The PDK used here is IHP SG13G2 with a modified .lib file: the timing, capacitance and power values were changed, while the .lef, .gds and wire RC files are unchanged. All results below are for the modified .lib, and differ from what the original PDK gives.

==> src/rtl/plot_sequencer.sv <==
// Owns the VGA plot port for the clear-then-draw job: sequences the fillscreen and
// shape engines with full start/done handshakes and forwards the active engine's pixels.
module plot_sequencer #(
  parameter int   SCREEN_W = 160,
  parameter int   SCREEN_H = 120,
  parameter logic CLEAR_EN = 1'b1
) (
  input  logic        clk,
  input  logic        rst_n,
  input  logic        start,
  input  logic [2:0]  clear_colour,
  output logic        done,
  output logic        fill_start,
  output logic [2:0]  fill_colour,
  input  logic        fill_done,
  input  logic [7:0]  fill_x,
  input  logic [6:0]  fill_y,
  input  logic [2:0]  fill_col,
  input  logic        fill_plot,
  output logic        shape_start,
  input  logic        shape_done,
  input  logic [7:0]  shape_x,
  input  logic [6:0]  shape_y,
  input  logic [2:0]  shape_col,
  input  logic        shape_plot,
  output logic [7:0]  vga_x,
  output logic [6:0]  vga_y,
  output logic [2:0]  vga_colour,
  output logic        vga_plot,
  output logic [14:0] plot_count
);

  typedef enum logic [2:0] {
    S_IDLE,
    S_CLEAR,
    S_CLEAR_REL,
    S_DRAW,
    S_DRAW_REL,
    S_FIN
  } state_t;

  localparam logic [31:0] X_LIMIT = 32'(SCREEN_W);
  localparam logic [31:0] Y_LIMIT = 32'(SCREEN_H);

  state_t      state_q, state_d;
  logic [2:0]  fill_colour_q, fill_colour_d;
  logic [7:0]  vga_x_q, vga_x_d;
  logic [6:0]  vga_y_q, vga_y_d;
  logic [2:0]  vga_colour_q, vga_colour_d;
  logic        vga_plot_q, vga_plot_d;
  logic [14:0] plot_count_q, plot_count_d;
  logic        accept;

  assign accept = (state_q == S_IDLE) && start;

  always_comb begin
    state_d     = state_q;
    fill_start  = 1'b0;
    shape_start = 1'b0;
    done        = 1'b0;
    case (state_q)
      S_IDLE: begin
        if (start) state_d = CLEAR_EN ? S_CLEAR : S_DRAW;
      end
      S_CLEAR: begin
        fill_start = 1'b1;
        if (fill_done) state_d = S_CLEAR_REL;
      end
      S_CLEAR_REL: begin
        // Waiting for done to drop keeps a stale done from ending the next job early.
        if (!fill_done) state_d = S_DRAW;
      end
      S_DRAW: begin
        shape_start = 1'b1;
        if (shape_done) state_d = S_DRAW_REL;
      end
      S_DRAW_REL: begin
        if (!shape_done) state_d = S_FIN;
      end
      S_FIN: begin
        done = 1'b1;
        if (!start) state_d = S_IDLE;
      end
      default: state_d = S_IDLE;
    endcase
  end

  // Pixel mux: only the engine owning the current phase reaches the adapter, and only on-screen.
  always_comb begin
    vga_x_d       = vga_x_q;
    vga_y_d       = vga_y_q;
    vga_colour_d  = vga_colour_q;
    vga_plot_d    = 1'b0;
    fill_colour_d = accept ? clear_colour : fill_colour_q;
    if (state_q == S_CLEAR) begin
      vga_x_d      = fill_x;
      vga_y_d      = fill_y;
      vga_colour_d = fill_col;
      vga_plot_d   = fill_plot && (32'(fill_x) < X_LIMIT) && (32'(fill_y) < Y_LIMIT);
    end else if (state_q == S_DRAW) begin
      vga_x_d      = shape_x;
      vga_y_d      = shape_y;
      vga_colour_d = shape_col;
      vga_plot_d   = shape_plot && (32'(shape_x) < X_LIMIT) && (32'(shape_y) < Y_LIMIT);
    end
  end

  always_comb begin
    plot_count_d = plot_count_q;
    if (accept) begin
      plot_count_d = '0;
    end else if (vga_plot_q && (plot_count_q != 15'h7FFF)) begin
      plot_count_d = plot_count_q + 15'd1;
    end
  end

  always_ff @(posedge clk or negedge rst_n) begin
    if (!rst_n) begin
      state_q       <= S_IDLE;
      fill_colour_q <= '0;
      vga_x_q       <= '0;
      vga_y_q       <= '0;
      vga_colour_q  <= '0;
      vga_plot_q    <= 1'b0;
      plot_count_q  <= '0;
    end else begin
      state_q       <= state_d;
      fill_colour_q <= fill_colour_d;
      vga_x_q       <= vga_x_d;
      vga_y_q       <= vga_y_d;
      vga_colour_q  <= vga_colour_d;
      vga_plot_q    <= vga_plot_d;
      plot_count_q  <= plot_count_d;
    end
  end

  assign fill_colour = fill_colour_q;
  assign vga_x       = vga_x_q;
  assign vga_y       = vga_y_q;
  assign vga_colour  = vga_colour_q;
  assign vga_plot    = vga_plot_q;
  assign plot_count  = plot_count_q;

endmodule

==> config.mk <==
export PLATFORM = ihp-sg13g2
export DESIGN_NAME = plot_sequencer
export DESIGN_NICKNAME = d
export VERILOG_FILES = /design/src/rtl/plot_sequencer.sv
export SDC_FILE = /design/constraint.sdc
export NUM_CORES = 1
export LEC_CHECK = 0
export BUFFER_PORTS_ARGS = -buffer_cell sg13g2_buf_2
export CAP_MARGIN = 20
export CORE_MARGIN = 35
export CORE_UTILIZATION = 33
export DETAILED_ROUTE_END_ITERATION = 8
export HOLD_SLACK_MARGIN = 0.06
export LIB_FILES = /design/modified/sg13g2_stdcell_typ_1p20V_25C.lib
export PLACE_DENSITY_LB_ADDON = 0.1
export SYNTH_ARGS = -nofsm -noshare
export SYNTH_HDL_FRONTEND = slang
export SYNTH_SLANG_ARGS = --single-unit
==> constraint.sdc <==
create_clock -name clk -period 1.05 [get_ports clk]
set_input_delay 0.21 -clock clk [delete_from_list [all_inputs] [get_ports clk]]
set_output_delay 0.21 -clock clk [all_outputs]
set_load 0.05 [all_outputs]
==> ihp-sg13g2_excerpts/config.mk <==
# Some lines of ihp-sg13g2/config.mk
# The design's config.mk overrides what is set with ?=.
export DONT_USE_CELLS += \
sg13g2_lgcp_1 \
sg13g2_sighold \
sg13g2_slgcp_1 \
sg13g2_dfrbp_2
export CORE_MARGIN ?= 17.5
export PLACE_DENSITY ?= 0.65
export MIN_ROUTING_LAYER    ?= Metal2
export MAX_ROUTING_LAYER    ?= Metal5
==> ihp-sg13g2_excerpts/tech.lef <==
# Some lines of ihp-sg13g2/lef/sg13g2_tech.lef
LAYER Metal2
  TYPE ROUTING ;
  DIRECTION VERTICAL ;
  PITCH 0.48 ;
  WIDTH 0.20 ;
END Metal2
LAYER Metal3
  TYPE ROUTING ;
  DIRECTION HORIZONTAL ;
  PITCH 0.42 ;
  WIDTH 0.20 ;
END Metal3
LAYER Metal4
  TYPE ROUTING ;
  DIRECTION VERTICAL ;
  PITCH 0.48 ;
  WIDTH 0.20 ;
END Metal4
LAYER Metal5
  TYPE ROUTING ;
  DIRECTION HORIZONTAL ;
  PITCH 0.42 ;
  WIDTH 0.20 ;
END Metal5
# Some lines of ihp-sg13g2/lef/sg13g2_stdcell.lef
SITE CoreSite
  CLASS CORE ;
  SIZE 0.48 BY 3.78 ;
END CoreSite
==> ihp-sg13g2_excerpts/setRC.tcl <==
# Some lines of ihp-sg13g2/setRC.tcl
# kohm/um and pF/um, for estimates until the routed wires are extracted.
set_layer_rc -layer Metal2 -resistance 2.53519E-03 -capacitance 1.69121E-04
set_layer_rc -layer Metal3 -resistance 1.54329E-03 -capacitance 1.82832E-04
set_layer_rc -layer Metal4 -resistance 6.31424E-04 -capacitance 1.66454E-04
set_layer_rc -layer Metal5 -resistance 6.84051E-04 -capacitance 8.57431E-05
set_wire_rc -signal -resistance 2.07259E-03 -capacitance 1.73072E-04
set_wire_rc -clock -resistance 2.48603E-03 -capacitance 1.44812E-04
==> ihp-sg13g2_excerpts/modified/cells.lib <==
/* modified .lib: these are not the original PDK's values */
/* Excerpt of the modified library that the flow read. Cells: for some kinds of gate, the type with
   the most instances after synthesis (run 1). It also covers part of the worst setup path after
   layout (run 1). Delay tables are given for some arcs of that path, cut to the rows and columns
   near its slews and loads. Further tables are examples, with their first few index points only.
   Everything else is left out. */
/* /design/modified/sg13g2_stdcell_typ_1p20V_25C.lib (modified) */
library (sg13g2_stdcell_typ_1p20V_25C) {
  delay_model : table_lookup;
  capacitive_load_unit (1,pf);
  leakage_power_unit : "1pW";
  time_unit : "1ns";
  voltage_unit : "1V";
  nom_voltage : 1.2;
  power_lut_template (POWER_7x7ds1) {
    variable_1 : input_transition_time;
    variable_2 : total_output_net_capacitance;
  }
  lu_table_template (TIMING_DELAY_7x7ds1) {
    variable_1 : input_net_transition;
    variable_2 : total_output_net_capacitance;
  }
  power_lut_template (passive_POWER_7x1ds1) {
    variable_1 : input_transition_time;
  }
  cell (sg13g2_a21oi_1) {
    area : 9.072;
    cell_leakage_power : 112.187;
    pin (Y) {
      direction : "output";
      function : "!((A1*A2)+B1)";
      max_capacitance : 0.3;
      timing () {
        related_pin : "A1";
        timing_sense : negative_unate;
        timing_type : combinational;
        cell_rise (TIMING_DELAY_7x7ds1) {
          index_1 ("0.0186, 0.0966, 0.174");
          index_2 ("0.001, 0.0234, 0.039");
          values ( \
            "0.0675507, 0.257332, 0.38698", \
            "0.104613, 0.304073, 0.434331", \
            "0.124901, 0.343371, 0.475286" \
          );
        }
      }
      internal_power () {
        related_pin : "B1";
        rise_power (POWER_7x7ds1) {
          index_1 ("0.0186, 0.0966, 0.174");
          index_2 ("0.001, 0.0234, 0.039");
          values ( \
            "0.00268983, 0.00322651, 0.003177", \
            "0.00261853, 0.00292801, 0.00298562", \
            "0.00280324, 0.0028362, 0.00290756" \
          );
        }
      }
    }
    pin (A1) {
      direction : "input";
      capacitance : 0.00262211;
      rise_capacitance : 0.00259775;
      fall_capacitance : 0.00264647;
    }
    pin (A2) {
      direction : "input";
      capacitance : 0.00265306;
      rise_capacitance : 0.00269336;
      fall_capacitance : 0.00261275;
    }
    pin (B1) {
      direction : "input";
      capacitance : 0.00250411;
      rise_capacitance : 0.00256546;
      fall_capacitance : 0.00244278;
    }
  }
  cell (sg13g2_and2_1) {
    area : 9.072;
    cell_leakage_power : 195.406;
    pin (X) {
      direction : "output";
      function : "(A*B)";
      max_capacitance : 0.3;
    }
    pin (A) {
      direction : "input";
      capacitance : 0.00274596;
      rise_capacitance : 0.00274792;
      fall_capacitance : 0.002744;
    }
    pin (B) {
      direction : "input";
      capacitance : 0.00273901;
      rise_capacitance : 0.00279666;
      fall_capacitance : 0.00268136;
    }
  }
  cell (sg13g2_and4_1) {
    area : 14.5152;
    pin (X) {
      direction : "output";
      function : "(A*B*C*D)";
      max_capacitance : 0.3;
      timing () {
        related_pin : "C";
        timing_sense : positive_unate;
        timing_type : combinational;
        cell_rise (TIMING_DELAY_7x7ds1) {
          index_1 ("0.0186, 0.0966");
          index_2 ("0.001, 0.0234, 0.039");
          values ( \
            "0.168239, 0.271426, 0.327375", \
            "0.203341, 0.306886, 0.363231" \
          );
        }
      }
    }
    pin (A) {
      direction : "input";
      capacitance : 0.00255935;
      rise_capacitance : 0.00254491;
      fall_capacitance : 0.00257379;
    }
    pin (B) {
      direction : "input";
      capacitance : 0.00269545;
      rise_capacitance : 0.00273268;
      fall_capacitance : 0.00265821;
    }
    pin (C) {
      direction : "input";
      capacitance : 0.00269049;
      rise_capacitance : 0.00273777;
      fall_capacitance : 0.0026432;
    }
    pin (D) {
      direction : "input";
      capacitance : 0.00269908;
      rise_capacitance : 0.00275656;
      fall_capacitance : 0.00264159;
    }
  }
  cell (sg13g2_buf_1) {
    area : 7.2576;
    cell_leakage_power : 153.341;
    pin (X) {
      direction : "output";
      function : "A";
      max_capacitance : 0.3;
    }
    pin (A) {
      direction : "input";
      capacitance : 0.00276134;
      rise_capacitance : 0.00279713;
      fall_capacitance : 0.00272554;
    }
  }
  cell (sg13g2_buf_2) {
    area : 9.072;
    pin (X) {
      direction : "output";
      function : "A";
      max_capacitance : 0.6;
      timing () {
        related_pin : "A";
        timing_sense : positive_unate;
        timing_type : combinational;
        cell_fall (TIMING_DELAY_7x7ds1) {
          index_1 ("0.0186, 0.0966");
          index_2 ("0.001, 0.0468, 0.078");
          values ( \
            "0.0647106, 0.129922, 0.167168", \
            "0.103168, 0.169758, 0.207094" \
          );
        }
      }
    }
    pin (A) {
      direction : "input";
      capacitance : 0.0031955;
      rise_capacitance : 0.00324886;
      fall_capacitance : 0.00314213;
    }
  }
  cell (sg13g2_dfrbpq_1) {
    area : 48.9888;
    cell_leakage_power : 638.145;
    pin (Q) {
      direction : "output";
      function : "IQ";
      max_capacitance : 0.3;
    }
    pin (CLK) {
      direction : "input";
      capacitance : 0.00293586;
      rise_capacitance : 0.00314751;
      fall_capacitance : 0.00268893;
      internal_power () {
        rise_power (passive_POWER_7x1ds1) {
          index_1 ("0.0186, 0.0966, 0.174");
          values ( \
            "0.00894791, 0.00863501, 0.00865639" \
          );
        }
      }
    }
    pin (D) {
      direction : "input";
      capacitance : 0.0015048;
      rise_capacitance : 0.0014941;
      fall_capacitance : 0.0015155;
    }
    pin (RESET_B) {
      direction : "input";
      capacitance : 0.00539186;
      rise_capacitance : 0.00540239;
      fall_capacitance : 0.00538308;
    }
    ff (IQ,IQN) {
      clear : "RESET_B'";
      clocked_on : "CLK";
      next_state : "D";
    }
  }
  cell (sg13g2_dfrbpq_2) {
    area : 50.8032;
    pin (Q) {
      direction : "output";
      function : "IQ";
      max_capacitance : 0.6;
      timing () {
        related_pin : "CLK";
        timing_sense : non_unate;
        timing_type : rising_edge;
        cell_rise (TIMING_DELAY_7x7ds1) {
          index_1 ("0.0186, 0.0966");
          index_2 ("0.001, 0.0468, 0.078");
          values ( \
            "0.162455, 0.232068, 0.27432", \
            "0.198877, 0.268481, 0.310702" \
          );
        }
      }
    }
    pin (CLK) {
      direction : "input";
      capacitance : 0.0029458;
      rise_capacitance : 0.00315781;
      fall_capacitance : 0.00269845;
    }
    pin (D) {
      direction : "input";
      capacitance : 0.00150868;
      rise_capacitance : 0.00149813;
      fall_capacitance : 0.00151923;
    }
    pin (RESET_B) {
      direction : "input";
      capacitance : 0.00543856;
      rise_capacitance : 0.00544954;
      fall_capacitance : 0.00542942;
    }
    ff (IQ,IQN) {
      clear : "RESET_B'";
      clocked_on : "CLK";
      next_state : "D";
    }
  }
  cell (sg13g2_inv_1) {
    area : 5.4432;
    cell_leakage_power : 88.2045;
    pin (Y) {
      direction : "output";
      function : "!(A)";
      max_capacitance : 0.3;
      timing () {
        related_pin : "A";
        timing_sense : negative_unate;
        timing_type : combinational;
        cell_rise (TIMING_DELAY_7x7ds1) {
          index_1 ("0.0186, 0.0966, 0.174");
          index_2 ("0.001, 0.0234, 0.039");
          values ( \
            "0.0183026, 0.0755582, 0.114042", \
            "0.0354517, 0.113367, 0.153384", \
            "0.0440188, 0.143317, 0.188001" \
          );
        }
      }
    }
    pin (A) {
      direction : "input";
      capacitance : 0.00246601;
      rise_capacitance : 0.00251051;
      fall_capacitance : 0.00242151;
    }
  }
  cell (sg13g2_mux2_1) {
    area : 18.144;
    cell_leakage_power : 305.46;
    pin (X) {
      direction : "output";
      function : "(!S*A0)+(S*A1)";
      max_capacitance : 0.3;
      timing () {
        related_pin : "A0";
        timing_sense : positive_unate;
        timing_type : combinational;
        cell_rise (TIMING_DELAY_7x7ds1) {
          index_1 ("0.0186, 0.0966, 0.174");
          index_2 ("0.001, 0.0234, 0.039");
          values ( \
            "0.0909821, 0.172309, 0.223429", \
            "0.13188, 0.213591, 0.264821", \
            "0.159711, 0.24245, 0.293845" \
          );
        }
      }
    }
    pin (A0) {
      direction : "input";
      capacitance : 0.00250249;
      rise_capacitance : 0.00254071;
      fall_capacitance : 0.00246427;
    }
    pin (A1) {
      direction : "input";
      capacitance : 0.00259615;
      rise_capacitance : 0.00263421;
      fall_capacitance : 0.00255809;
    }
    pin (S) {
      direction : "input";
      capacitance : 0.00454528;
      rise_capacitance : 0.00458693;
      fall_capacitance : 0.00450363;
    }
  }
  cell (sg13g2_nand2_1) {
    area : 7.2576;
    cell_leakage_power : 82.0581;
    pin (Y) {
      direction : "output";
      function : "!(A*B)";
      max_capacitance : 0.3;
    }
    pin (A) {
      direction : "input";
      capacitance : 0.00320338;
      rise_capacitance : 0.00324968;
      fall_capacitance : 0.00315708;
    }
    pin (B) {
      direction : "input";
      capacitance : 0.00330571;
      rise_capacitance : 0.00343659;
      fall_capacitance : 0.00317482;
    }
  }
  cell (sg13g2_nand4_1) {
    area : 10.8864;
    pin (Y) {
      direction : "output";
      function : "!(A*B*C*D)";
      max_capacitance : 0.3;
      timing () {
        related_pin : "C";
        timing_sense : negative_unate;
        timing_type : combinational;
        cell_fall (TIMING_DELAY_7x7ds1) {
          index_1 ("0.0186, 0.0966");
          index_2 ("0.001, 0.0234");
          values ( \
            "0.0886925, 0.287968", \
            "0.117421, 0.321554" \
          );
        }
      }
    }
    pin (A) {
      direction : "input";
      capacitance : 0.00318684;
      rise_capacitance : 0.00322174;
      fall_capacitance : 0.00315193;
    }
    pin (B) {
      direction : "input";
      capacitance : 0.00334148;
      rise_capacitance : 0.00344875;
      fall_capacitance : 0.0032342;
    }
    pin (C) {
      direction : "input";
      capacitance : 0.00336227;
      rise_capacitance : 0.00348365;
      fall_capacitance : 0.00324089;
    }
    pin (D) {
      direction : "input";
      capacitance : 0.00332927;
      rise_capacitance : 0.00346461;
      fall_capacitance : 0.00319394;
    }
  }
  cell (sg13g2_nor2_1) {
    area : 7.2576;
    cell_leakage_power : 108.63;
    pin (Y) {
      direction : "output";
      function : "!(A+B)";
      max_capacitance : 0.3;
      internal_power () {
        related_pin : "B";
        rise_power (POWER_7x7ds1) {
          index_1 ("0.0186, 0.0966, 0.174");
          index_2 ("0.001, 0.0234");
          values ( \
            "0.00191086, 0.00226826", \
            "0.0018395, 0.00205158", \
            "0.00197131, 0.00203266" \
          );
        }
      }
    }
    pin (A) {
      direction : "input";
      capacitance : 0.00264539;
      rise_capacitance : 0.0026206;
      fall_capacitance : 0.00267019;
    }
    pin (B) {
      direction : "input";
      capacitance : 0.00253958;
      rise_capacitance : 0.00260371;
      fall_capacitance : 0.00247545;
    }
  }
  cell (sg13g2_nor4_2) {
    area : 21.7728;
    pin (Y) {
      direction : "output";
      function : "!(A+B+C+D)";
      max_capacitance : 0.6;
      timing () {
        related_pin : "A";
        timing_sense : negative_unate;
        timing_type : combinational;
        cell_rise (TIMING_DELAY_7x7ds1) {
          index_1 ("0.0186, 0.0966");
          index_2 ("0.001, 0.0468");
          values ( \
            "0.1201, 0.417003", \
            "0.147593, 0.44509" \
          );
        }
      }
    }
    pin (A) {
      direction : "input";
      capacitance : 0.00501023;
      rise_capacitance : 0.00495234;
      fall_capacitance : 0.0050681;
    }
    pin (B) {
      direction : "input";
      capacitance : 0.00497393;
      rise_capacitance : 0.00495883;
      fall_capacitance : 0.00498902;
    }
    pin (C) {
      direction : "input";
      capacitance : 0.00493469;
      rise_capacitance : 0.00495913;
      fall_capacitance : 0.00491025;
    }
    pin (D) {
      direction : "input";
      capacitance : 0.00481455;
      rise_capacitance : 0.00497525;
      fall_capacitance : 0.00465386;
    }
  }
  cell (sg13g2_o21ai_1) {
    area : 9.072;
    cell_leakage_power : 219.087;
    pin (Y) {
      direction : "output";
      function : "!((A1+A2)*B1)";
      max_capacitance : 0.3;
      timing () {
        related_pin : "A1";
        timing_sense : negative_unate;
        timing_type : combinational;
        cell_rise (TIMING_DELAY_7x7ds1) {
          index_1 ("0.0186, 0.0966");
          index_2 ("0.001, 0.0234, 0.039");
          values ( \
            "0.0695152, 0.232572, 0.344223", \
            "0.0991622, 0.266273, 0.378219" \
          );
        }
      }
    }
    pin (A1) {
      direction : "input";
      capacitance : 0.00397843;
      rise_capacitance : 0.00408773;
      fall_capacitance : 0.00386913;
    }
    pin (A2) {
      direction : "input";
      capacitance : 0.00394191;
      rise_capacitance : 0.0041625;
      fall_capacitance : 0.00372132;
    }
    pin (B1) {
      direction : "input";
      capacitance : 0.00378736;
      rise_capacitance : 0.00389355;
      fall_capacitance : 0.00368118;
    }
  }
  cell (sg13g2_or3_1) {
    area : 12.7008;
    cell_leakage_power : 209.708;
    pin (X) {
      direction : "output";
      function : "(A+B+C)";
      max_capacitance : 0.3;
      timing () {
        related_pin : "A";
        timing_sense : positive_unate;
        timing_type : combinational;
        cell_rise (TIMING_DELAY_7x7ds1) {
          index_1 ("0.0186, 0.0966, 0.174");
          index_2 ("0.001, 0.0234, 0.039");
          values ( \
            "0.0806955, 0.165246, 0.219884", \
            "0.131802, 0.216846, 0.271434", \
            "0.166549, 0.252958, 0.307497" \
          );
        }
      }
    }
    pin (A) {
      direction : "input";
      capacitance : 0.00238669;
      rise_capacitance : 0.00239643;
      fall_capacitance : 0.00237697;
    }
    pin (B) {
      direction : "input";
      capacitance : 0.00232542;
      rise_capacitance : 0.00235923;
      fall_capacitance : 0.00229161;
    }
    pin (C) {
      direction : "input";
      capacitance : 0.00221083;
      rise_capacitance : 0.00229944;
      fall_capacitance : 0.00212224;
    }
  }
  cell (sg13g2_xnor2_1) {
    area : 14.5152;
    cell_leakage_power : 358.371;
    pin (Y) {
      direction : "output";
      function : "!(A^B)";
      max_capacitance : 0.3;
      timing () {
        related_pin : "A";
        timing_sense : non_unate;
        timing_type : combinational;
        cell_rise (TIMING_DELAY_7x7ds1) {
          index_1 ("0.0186, 0.0966");
          index_2 ("0.001, 0.0234, 0.039");
          values ( \
            "0.0870338, 0.298264, 0.442155", \
            "0.1311, 0.349733, 0.494206" \
          );
        }
      }
    }
    pin (A) {
      direction : "input";
      capacitance : 0.00517205;
      rise_capacitance : 0.00520258;
      fall_capacitance : 0.00514151;
    }
    pin (B) {
      direction : "input";
      capacitance : 0.00468125;
      rise_capacitance : 0.00470084;
      fall_capacitance : 0.00466165;
    }
  }
}
The following results are with the modified .lib, not the original.
== Use of the excerpt's cells after synthesis (run 1) ==
Instances and area
  a21oi_1: number 48, area of all instances 435.5 µm²
  dfrbpq_1: number 40, area of all instances 1959.6 µm²
  nor2_1: number 29, area of all instances 210.5 µm²
  o21ai_1: number 12, area of all instances 108.9 µm²
  buf_1: number 11, area of all instances 79.8 µm²
  nand2_1: number 9, area of all instances 65.3 µm²
  mux2_1: number 7, area of all instances 127.0 µm²
  nand4_1: number 7, area of all instances 76.2 µm²
  and2_1: number 6, area of all instances 54.4 µm²
  or3_1: number 5, area of all instances 63.5 µm²
  inv_1: number 5, area of all instances 27.2 µm²
  and4_1: number 2, area of all instances 29.0 µm²
  nor4_2: number 1, area of all instances 21.8 µm²
  xnor2_1: number 1, area of all instances 14.5 µm²
  other types (12): number 48, area of all instances 497.1 µm²
  all cells: number 231, area of all instances 3770.3 µm²

== Worst setup path after layout (run 1), arc by arc ==
With extracted wires. A load is pins plus wire; the timer also models wire resistance, so a delay can differ from the table's value at that load.
Start of the path
  path type: reg-to-reg
  launch clock arrival: 0.2529 ns
Arc by arc
  dfrbpq_2: pins CLK -> Q, edges rise -> rise, wire delay to the input 0.0000 ns, slew at the input 0.0458 ns, load capacitance 0.0120 pF, cell delay 0.1919 ns, arrival at the output 0.4448 ns
  nand4_1: pins C -> Y, edges rise -> fall, wire delay to the input 0.0001 ns, slew at the input 0.0371 ns, load capacitance 0.0043 pF, cell delay 0.1248 ns, arrival at the output 0.5696 ns
  buf_2: pins A -> X, edges fall -> fall, wire delay to the input 0.0000 ns, slew at the input 0.0955 ns, load capacitance 0.0174 pF, cell delay 0.1264 ns, arrival at the output 0.6961 ns
  nor4_2: pins A -> Y, edges fall -> rise, wire delay to the input 0.0003 ns, slew at the input 0.0428 ns, load capacitance 0.0065 pF, cell delay 0.1640 ns, arrival at the output 0.8604 ns
  buf_2: pins A -> X, edges rise -> rise, wire delay to the input 0.0001 ns, slew at the input 0.1377 ns, load capacitance 0.0271 pF, cell delay 0.1559 ns, arrival at the output 1.0163 ns
  and4_1: pins C -> X, edges rise -> rise, wire delay to the input 0.0007 ns, slew at the input 0.0714 ns, load capacitance 0.0057 pF, cell delay 0.2135 ns, arrival at the output 1.2305 ns
  nor3_1: pins C -> Y, edges rise -> fall, wire delay to the input 0.0001 ns, slew at the input 0.0601 ns, load capacitance 0.0018 pF, cell delay 0.0417 ns, arrival at the output 1.2723 ns
End of the path
  arrival: 1.2723 ns
  required time: 1.1972 ns
  slack: -0.0752 ns

The following results are with the modified .lib, not the original.
==> impl_results.md, run 1 <==
* CTS buffer count at 9
* Metal3 Use GR at ~7.6%
* TritonCTS clock tree: done
* Clk Latency, worst-skew pair at 0.26 ns
* Crit path DAT at roughly 1.3 ns
* ANT cells at 0
* Die Height at roughly 180 um
* Tmin final at between 1 and 1.5 ns
* WL final at slightly above 10 mm
* CTS Root Cell: buf_4
* Pins Over Slew Limit at 0
* VDD IR max at between 8 and 9 mV
* Hold wc startpoint: shape_done
* Fin nets at roughly 440
* Multiplexer share of the synthesized area at 3.37%
* YS warnings at 1
* Most used cell, CP: buf_2
* Max_cap viols at 0
* Synth Instances at 231
* Max-fanout violation count at 0
* Largest family of logic cells by synthesized area: simple AND/OR/NAND/NOR gates
* Vias in the first global route at 2132
* I/O pins at between 80 and 90
* Failing checks: negative setup slack
* Syn nets at about 280
* TAP cells at 0
* DRC viols at 0
* Worst setup path class: reg -> reg
* Predominant post-synthesis flop cell: dfrbpq_1
* Clock tree buffer depth at 2
* Total number of vias at ~2000
* Syn avg cell area at around 16 sq um
* Worst R2R Start: plot_count[7]
* Metal4 usage at 0%
* Worst Max-Slew Pin Slew at 0.158 ns
* HPWL Detailed at roughly 8.3 mm
* # H-tree levels at 3
* RSZ-0062 raised after global routing: yes
* Placer Congestion at around 0.54
* Total GRT Usage at 4.41%
* Clk sink count at 40
* Outcome: complete, but fails checks
* CP Cell Sequence: nand4_1, buf_2, nor4_2, buf_2, and4_1, nor3_1
* Layout Skew at 0.00779 ns
* CP max stage cell: and4_1
* Initial antenna violation count at 0
* Clk slew on worst S/H paths at about 0.050 ns
* Initial Utilization at between 30% and 40%
* Crit end category: register
* Relative slew margins at between 90% and 100%
* Largest net degree at the start of global routing at 9
* Total design power at between 0.006 and 0.007 W
* Synth-to-Final Area Change at 45.2%
* CP peak stage delay at between 0.2 and 0.25 ns
* Seq/Total Area, Yosys at between 50% and 60%
* DRT Pass-1 Iters at 4
* Vias per cell at between 5 and 6
* Leak pwr at approximately 560 nW
* Delay-heaviest family, CP: simple AND/OR/NAND/NOR gates
* Final Util at about half
* Setup crit start kind: register
* Worst Hold Slack at between 0.1 and 0.15 ns
* Busiest grt layer: Metal2
* Critical Path Source: plot_count[7]
* Fin Setup TNS at -0.362 ns
* CP required at about 1.2 ns
* Share of cells above drive strength 1 at about 42%
* Drt initial violations at 50
* Total gr overflow at 0
* PD cells at 1150 nW/um^2
* Hold WC Path Type: in -> reg
* Synthesized area at 3770 sq um
* Buffer and inverter count on the worst path at 2
* Core Area at between 10000 and 15000 sq um
* Fin worst setup slack at -0.0751 ns
* Synth cell types at 26
* Metal2 Track Usage GR at 10.2%
* # setup viols final at 12
* PortBufs at 85
* XOR/XNOR Fraction of Synth Area at less than 1%
* Worst-path maximum fanout at 5
* FILL cells at about 680
* Die ar. at between 30000 and 40000 sq um
* Fin crit share at 107%
* Site row count at 27
* Routed wire length per instance at 26.0 um
* Compound-Gate Fraction of Synth Area at between 10% and 20%
* Simple-Gate Fraction of Synth Area at between 20% and 30%
* Fmax achieved at 889 MHz
* Pre-CTS WS at -0.0710 ns
* Global-route wire length before repair at ~15 mm
* Die width at roughly 180 um
* Final Hold Vio Count at 0
* #FFs+latches synth at 40
* Post-route antenna net violation count at 0
## path summary, 6_finish.rpt
path | endpoint | slack, ns | depth (start not counted)
setup reg to reg | plot_count[13] | -0.08 | 6
setup / recovery | plot_count[13] | -0.08 | 6
max in group asynchronous | state_q[1] | 0.52 | 3
min in group asynchronous | vga_y[0] | 0.16 | 1
hold / removal | state_q[2] | 0.15 | 3
hold reg to reg | vga_y[3] | 0.32 | 2
## where the power goes
part	internal, W	switching (W)
Sequential	0.00226	0.000187
Combinational	0.00131	0.00176
Clock	0.000402	0.000376
## tightest hold or removal path: cells and delay by family
| kind | cells | cell delay (ns) |
|---|---|---|
| simple gates | 2 | 0.08 |
| buf+inv | 1 | 0.07 |
## placed cells by master (no fill, tap or decap), types with 5 or more instances in the layout
cell	synthesis	layout
nor3_2	1	5
nor2_1	29	29
dfrbpq_2	0	15
or3_1	5	5
dfrbpq_1	40	25
a21oi_1	48	40
a21oi_2	0	8
mux2_1	7	7
nor2b_1	24	21
nand2_1	9	9
nand3_1	6	6
buf_4	1	12
buf_2	0	104
buf_8	2	10
nand4_1	7	7
buf_1	11	45
inv_1	5	9
o21ai_1	12	12
## flip-flops by register name, indices dropped and copies added (netlist names)
name	flops
vga_y	7
plot_count	15
vga_colour	3
vga_x	8
vga_plot	1
fill_colour	3
state_q	3
## area by class of cell
type,instances,area (sq um),share of cell area (%)
Clock inverter,6,32.7,0.596
Timing Repair Buffer,162,1550,28.3
Clock buffer,9,131,2.39
Sequential cell,40,1990,36.3
Inverter,5,34.5,0.630
Multi-Input combinational cell,172,1740,31.8
## Yosys cell counts (all sizes together), types with 6 or more instances
master	number	area share, %
nand2	11	2.3
a21oi	48	12
o21ai	12	2.9
nor2	29	5.6
nor2b	24	5.8
mux2	7	3.4
buf	14	3.8
nand3	6	1.4
nand4	7	2.0
and2	6	1.4
nor3	8	2.1
dfrbpq	40	52
## stage by stage
step,cells,area (sq um)
5_1_grt,394,5480
2_1_floorplan,231,3850
6_report,394,5480
4_1_cts,384,5330
3_5_place_dp,357,4980
3_3_place_gp,357,4980
## routing by layer
metal / vias up / routed length [um]
Metal1: 1156 / -
Metal2: 865 / 5330
Metal3: 22 / 4830
Metal4: 0 / 75
Metal5: - / 0
## what timing repair did
| item | 4_1_cts | 5_1_grt |
|---|---|---|
| endpoints found under the setup margin | 12 | 25 |
| cloned | 0 | 0 |
| gates resized for setup | 22 | 19 |
| pin swaps | 12 | 14 |
| setup buffers | 13 | 10 |
| hold buffers | 0 | 0 |
## cells by family after synthesis
| kind of cell | count (synthesis) |
|---|---|
| and+or+nand+nor | 102 |
| AOI/OAI and AO/OA | 62 |
| DFF | 40 |
| buffers and inverters | 19 |
| muxes | 7 |
| xor gates and xnor gates | 1 |
Note: power is estimated with default switching activity, not from simulation.
==> run 2: changes to the inputs <==
==> constraint.sdc (replaced) <==
create_clock -name clk -period 1.05 [get_ports clk]
set_input_delay 0.0525 -clock clk [delete_from_list [all_inputs] [get_ports clk]]
set_output_delay 0.0525 -clock clk [all_outputs]
set_load 0.05 [all_outputs]
The following results are with the modified .lib, not the original.
==> run 2 against run 1 <==
Combinational power fell by 6%; worst hold slack lost 0.067 ns; worst setup slack improved by 0.040 ns; largest cell class unchanged; largest power group unchanged; the run still ends with negative setup slack unresolved; highest routed layer unchanged; count of clock-buffer cells in the layout unchanged.
==> impl_results.md, run 2 (synthesis results as in run 1) <==
* # setup viols final at 5 (-7)
* Hold WC Path Type: in -> reg
* PD cells at 1120 nW/um^2 (-2.7%)
* ANT cells at 0 (unchanged)
* Vias per cell at 5.18 (about the same)
* Clk Latency, worst-skew pair at 0.26 ns (about the same)
* Clk slew on worst S/H paths at 0.05 ns (about the same)
* I/O pins at 86 (unchanged)
* WL final at 10.2 mm (-0.36%)
* HPWL Detailed at 8.39 mm (+0.66%)
* Routed Metal3 length at 4.76 mm (-1.5%)
* Vias in the first global route at 2137 (+0.23%)
* Die ar. at 31300 sq um (unchanged)
* Crit end category: register
* Uppermost layer routed: Metal4
* Metal2 wire length at 5.41 mm (+1.5%)
* Worst setup path class: reg -> reg
* Drt initial violations at 49 (-2.0%)
* Share of cells above drive strength 1 at 38.7% (-3.7 points)
* Relative slew margins at 90.9% (-2.8 points)
* CTS Root Cell: buf_4
* CP peak stage delay at 0.19 ns (-0.02 ns)
* Worst Max-Slew Pin Slew at 0.227 ns (+0.0691 ns)
* Core Area at 10900 sq um (unchanged)
* Placer Congestion at 0.533 (-1.4%)
* Post-route antenna net violation count at 0 (unchanged)
* Crit path DAT at 1.22 ns (-0.05 ns)
* Pins Over Slew Limit at 0 (unchanged)
* Failing checks: negative setup slack
* DRT Pass-1 Iters at 4 (unchanged)
* Leak pwr at 565 nW (+0.73%)
* Clk sink count at 40 (unchanged)
* Synth-to-Final Area Change at 45.1% (about the same)
* DR WL Metal4 at 32 um (-57%)
* Fin crit share at 103% (-3.8 points)
* Worst-path maximum fanout at 5 (unchanged)
* Initial antenna violation count at 0 (unchanged)
* Total gr overflow at 0 (unchanged)
* Total number of vias at 2048 (+0.24%)
* RSZ-0062 raised after global routing: yes
* DRC viols at 0 (unchanged)
* Total design power at 0.00612 W (-2.8%)
* Clock tree buffer depth at 2 (unchanged)
* Routed wire length per instance at 25.8 um (-0.61%)
* Die width at 177 um (unchanged)
* Global-route wire length before repair at 14.7 mm (-0.88%)
* Fin nets at 437 (+0.23%)
* PortBufs at 85 (unchanged)
* TritonCTS clock tree: done
* Largest net degree at the start of global routing at 9 (unchanged)
* Total GRT Usage at 4.36% (-0.050 points)
* CP Cell Sequence: nand4_1, buf_1, nor4_2, a21oi_1, nor3_1
* Number of flip-flops in the largest register at 15 (unchanged)
* CP max stage cell: dfrbpq_2
* Pre-CTS WS at -0.0418 ns (+0.0292 ns)
* TAP cells at 0 (unchanged)
* Tmin final at 1.08 ns (-0.0403 ns)
* Initial Utilization at 34.7% (unchanged)
* Outcome: complete, but fails checks
* Most common cell after layout, fill and taps aside: buf_2
* VDD IR max at 12.9 mV (+47%)
* Layout Skew at 0.00664 ns (-0.00116 ns)
* Fmax achieved at 922 MHz (+3.7%)
* CTS buffer count at 9 (unchanged)
* Final Hold Vio Count at 0 (unchanged)
* Fin worst setup slack at -0.0348 ns (+0.0403 ns)
* Site row count at 27 (unchanged)
* # H-tree levels at 3 (unchanged)
* Commonest cells after routing, fill and taps aside: buf_2, buf_1, a21oi_1
* Max-fanout violation count at 0 (unchanged)
* Setup crit start kind: register
* CP required at 1.18 ns (-0.02 ns)
* Die Height at 177 um (unchanged)
* Max_cap viols at 0 (unchanged)
## run 2: critical path, delay by kind of cell (launching register included)
| kind | cells | cell delay [ns] |
|---|---|---|
| compound gates | 1 | 0.17 |
| simple gates | 3 | 0.48 |
| buf+inv | 1 | 0.12 |
| flops | 1 | 0.19 |
## run 2: cell type report
type                            count  area (sq um)
Clock inverter                      6          32.7
Sequential cell                    40          1990
Timing Repair Buffer              163          1560
Clock buffer                        9           131
Multi-Input combinational cell    172          1720
Fill cell                         663          5410
Inverter                            5          27.2
## run 2: worst paths after layout
kind                          startpoint              to  slack, ns  cells past startpoint
max in group asynchronous          rst_n  fill_colour[2]       0.28                      4
hold / removal                shape_y[0]        vga_y[0]       0.08                      3
hold reg to reg                 vga_y[2]        vga_y[2]       0.32                      2
setup / recovery           plot_count[7]  plot_count[13]      -0.03                      5
setup reg to reg           plot_count[7]  plot_count[13]      -0.03                      5
min in group asynchronous          rst_n        vga_y[0]       0.46                      2
## run 2: report_power, final
part	switching, W	internal [W]
combinational	0.00171	0.00119
clock	0.000375	0.000402
sequential	0.000180	0.00226
## run 2: routing by layer
metal	vias up	GRT usage, %
Metal5	-	0
Metal4	0	0
Metal2	875	10.3
Metal1	1163	-
Metal3	10	7.38
## run 2: timing repair
action	4_1_cts	5_1_grt
hold endpoints to repair	14	0
setup endpoints to repair	13	24
setup buffers	4	4
pin swaps	1	17
gates resized for setup	8	14
hold buffers	10	0
## run 2: per-stage QoR
stage | cell area [sq um] | hold WS [ns] | std cells | TNS, ns | util (%)
after floorplan | 3840 | 0.147 | 231 | -0.773 | -
after global placement | 4980 | 0.256 | 361 | -0.0189 | 45.8
after detailed placement | 4990 | 0.255 | 362 | -0.117 | 45.8
after CTS | 5370 | 0.0617 | 391 | -0.118 | 49.4
after global routing | 5470 | 0.0712 | 395 | -0.761 | 50.3
final | 5470 | 0.0787 | 395 | -0.106 | 50.3
==> run 3: changes to the inputs <==
--- a/config.mk
+++ b/config.mk
@@ -8,11 +8,12 @@
 export BUFFER_PORTS_ARGS = -buffer_cell sg13g2_buf_2
 export CAP_MARGIN = 20
 export CORE_MARGIN = 35
-export CORE_UTILIZATION = 33
+export CORE_UTILIZATION = 40
 export DETAILED_ROUTE_END_ITERATION = 8
 export HOLD_SLACK_MARGIN = 0.06
 export LIB_FILES = /design/modified/sg13g2_stdcell_typ_1p20V_25C.lib
 export PLACE_DENSITY_LB_ADDON = 0.1
+export SETUP_SLACK_MARGIN = 0.05
 export SYNTH_ARGS = -nofsm -noshare
 export SYNTH_HDL_FRONTEND = slang
 export SYNTH_SLANG_ARGS = --single-unit
The following results are with the modified .lib, not the original.
==> run 3 against run 2 <==
Worst setup slack worse by 0.030 ns; clock power down 1%; global-route usage is 0.69 points higher; power up 9.4%; fmax decreased by 2.7%; register-to-register slack got worse by 0.03 ns; count of clock-buffer cells in the layout is the same; via count grew 5.8%; the run still ends with negative setup slack unresolved; sequential share of layout area down 1.6 points; non-clock buffer count is 4 higher; critical path type unchanged; sequential power barely moved.
==> impl_results.md, run 3 (synthesis results as in run 1) <==
* Placed Area at 4910 sq um (-1.5%)
* DRC viols at 0 (unchanged)
* Metal2 Track Usage GR at 12.1% (+1.7 points)
* Clock tree buffer depth at 2 (unchanged)
* Crit end category: register
* Tmin final at 1.12 ns (+0.0305 ns)
* Global-route wire length before repair at 15.4 mm (+4.8%)
* Crit path DAT at 1.25 ns (+0.03 ns)
* Vias in the first global route at 2214 (+3.6%)
* Commonest cells after routing, fill and taps aside: buf_2, buf_1, a21oi_1
* Failing checks: negative setup slack
* VDD IR max at 7.69 mV (-40%)
* CTS buffer count at 9 (unchanged)
* Hold wc startpoint: shape_x[3]
* Post-route cell area at 5720 sq um (+4.5%)
* # H-tree levels at 3 (unchanged)
* CP required at 1.18 ns (about the same)
* Fin crit share at 106% (+2.9 points)
* Most common cell after layout, fill and taps aside: buf_2
* # setup viols final at 11 (+6)
* Metal2 wire length at 5.84 mm (+7.9%)
* Sequential Area at 1990 sq um (unchanged)
* Metal4 usage at 0% (unchanged)
* Max_cap viols at 0 (unchanged)
* Core Area at 8800 sq um (-19%)
* Routed Metal3 length at 4.84 mm (+1.7%)
* Largest net degree at the start of global routing at 9 (unchanged)
* Worst Hold Slack at 0.0739 ns (-0.00474 ns)
* DRT Pass-1 Iters at 5 (+1)
* Drt initial violations at 92 (+88%)
* Total gr overflow at 0 (unchanged)
* Outcome: complete, but fails checks
* TritonCTS clock tree: done
* ANT cells at 0 (unchanged)
* TAP cells at 0 (unchanged)
* Fmax achieved at 897 MHz (-2.7%)
* Layout Skew at 0.00838 ns (+0.00174 ns)
* Post-route antenna net violation count at 0 (unchanged)
* Metal3 Use GR at 8.45% (+1.1 points)
* Worst r2r dst: plot_count[10]
* FILL cells at 475 (-28%)
* Pre-CTS WS at -0.0611 ns (-0.0192 ns)
* Total design power at 0.00669 W (+9.4%)
* Number of flip-flops in the largest register at 15 (unchanged)
* Clk slew on worst S/H paths at 0.05 ns (about the same)
* Worst setup path class: reg -> reg
* Placer Congestion at 0.531 (-0.47%)
* Worst r2r path cells at 7 (+2)
* Finished Layout Cells at 399 (+1.0%)
* Cells on Worst Hold Path at 3 (unchanged)
* Fin nets at 441 (+0.92%)
* Initial antenna violation count at 0 (unchanged)
* Routed wire length per instance at 27.0 um (+4.6%)
* Leak pwr at 348 nW (-38%)
* Vias per cell at 5.43 (+4.7%)
* PD cells at 1170 nW/um^2 (+4.7%)
* Share of cells above drive strength 1 at 42.6% (+3.9 points)
* Relative slew margins at 89.5% (-1.5 points)
* RSZ-0062 raised after global routing: yes
* Worst-path maximum fanout at 5 (unchanged)
* Setup crit start kind: register
* DR WL Metal4 at 96 um (+200%)
* Placed insts at 353 (-2.5%)
* PortBufs at 85 (unchanged)
* HPWL Detailed at 8.43 mm (+0.46%)
* Die Height at 167 um (-5.5%)
* Initial Utilization at 42.9% (+8.2 points)
* Clk Latency, worst-skew pair at 0.25 ns (about the same)
* Site row count at 24 (-11%)
* Final Hold Vio Count at 0 (unchanged)
* Hold WC Path Type: in -> reg
* Pins Over Slew Limit at 0 (unchanged)
* Total number of vias at 2166 (+5.8%)
* Clk sink count at 40 (unchanged)
* Busiest grt layer: Metal2
* Fin worst setup slack at -0.0653 ns (-0.0305 ns)
* R2R Setup Slk at -0.07 ns (-0.03 ns)
* Worst Hold End: vga_x[3]
* Worst Max-Slew Pin Slew at 0.263 ns (+0.0364 ns)
* Max-fanout violation count at 0 (unchanged)
* I/O pins at 86 (unchanged)
* Total GRT Usage at 5.04% (+0.69 points)
* Multi-input logic area at 1790 sq um (+3.8%)
* Die ar. at 27900 sq um (-11%)
* CTS Root Cell: buf_4
* Synth-to-Final Area Change at 51.6%
* WL final at 10.8 mm (+5.6%)
* Die width at 167 um (-5.5%)
* Worst R2R Start: plot_count[9]
[run 3: cell count changes in the layout (fill, tap and decap cells not counted), sizes merged]
cell | previous run | this run
buf | 162 | 168
dlygate4sd3 | 10 | 8
[run 3: worst max-delay path by stage]
stage / start / end
2_1_floorplan: plot_count[0] / plot_count[11]
3_3_place_gp: plot_count[11] / plot_count[1]
3_5_place_dp: plot_count[10] / plot_count[1]
4_1_cts: plot_count[9] / plot_count[1]
5_1_grt: plot_count[4] / plot_count[1]
6_report: plot_count[9] / plot_count[10]
[run 3: timing repair]
item,CTS,global route
gates resized for setup,21,34
setup endpoints to repair,20,35
hold buffers,7,1
setup buffers,17,6
pin swaps,14,16
endpoints found under the hold margin,6,1
[run 3: power breakdown]
part           internal [W]  switching [W]
clock              0.000402       0.000367
sequential          0.00226       0.000176
combinational       0.00162        0.00187
total               0.00428        0.00241
[run 3: layer usage]
metal	share of wire, %	vias to the layer above
Metal5	0	-
Metal2	54	978
Metal1	-	1168
Metal4	0.89	0
Metal3	45	20
[run 3: layout make-up]
class | instances | share of cell area, %
Clock buffer | 9 | 2.28
Sequential cell | 40 | 34.8
Multi-Input combinational cell | 172 | 31.3
Timing Repair Buffer | 167 | 30.5
Clock inverter | 6 | 0.571
Inverter | 5 | 0.476
[run 3: per-stage QoR]
stage               util, %  TNS, ns
global placement       55.8  -0.0666
finish                 65.0   -0.424
detailed placement     55.8   -0.217
floorplan                 -   -0.773
global route           65.0    -1.24
CTS                    62.1   -0.258
[run 3: worst max-delay path, cell delays in order, from the launching register on]
cell and delay, ns:
dfrbpq_2 0.18, nand4_1 0.12, buf_2 0.13, buf_1 0.08, o21ai_1 0.12, buf_2 0.16, nor3_2 0.06, mux2_1 0.16
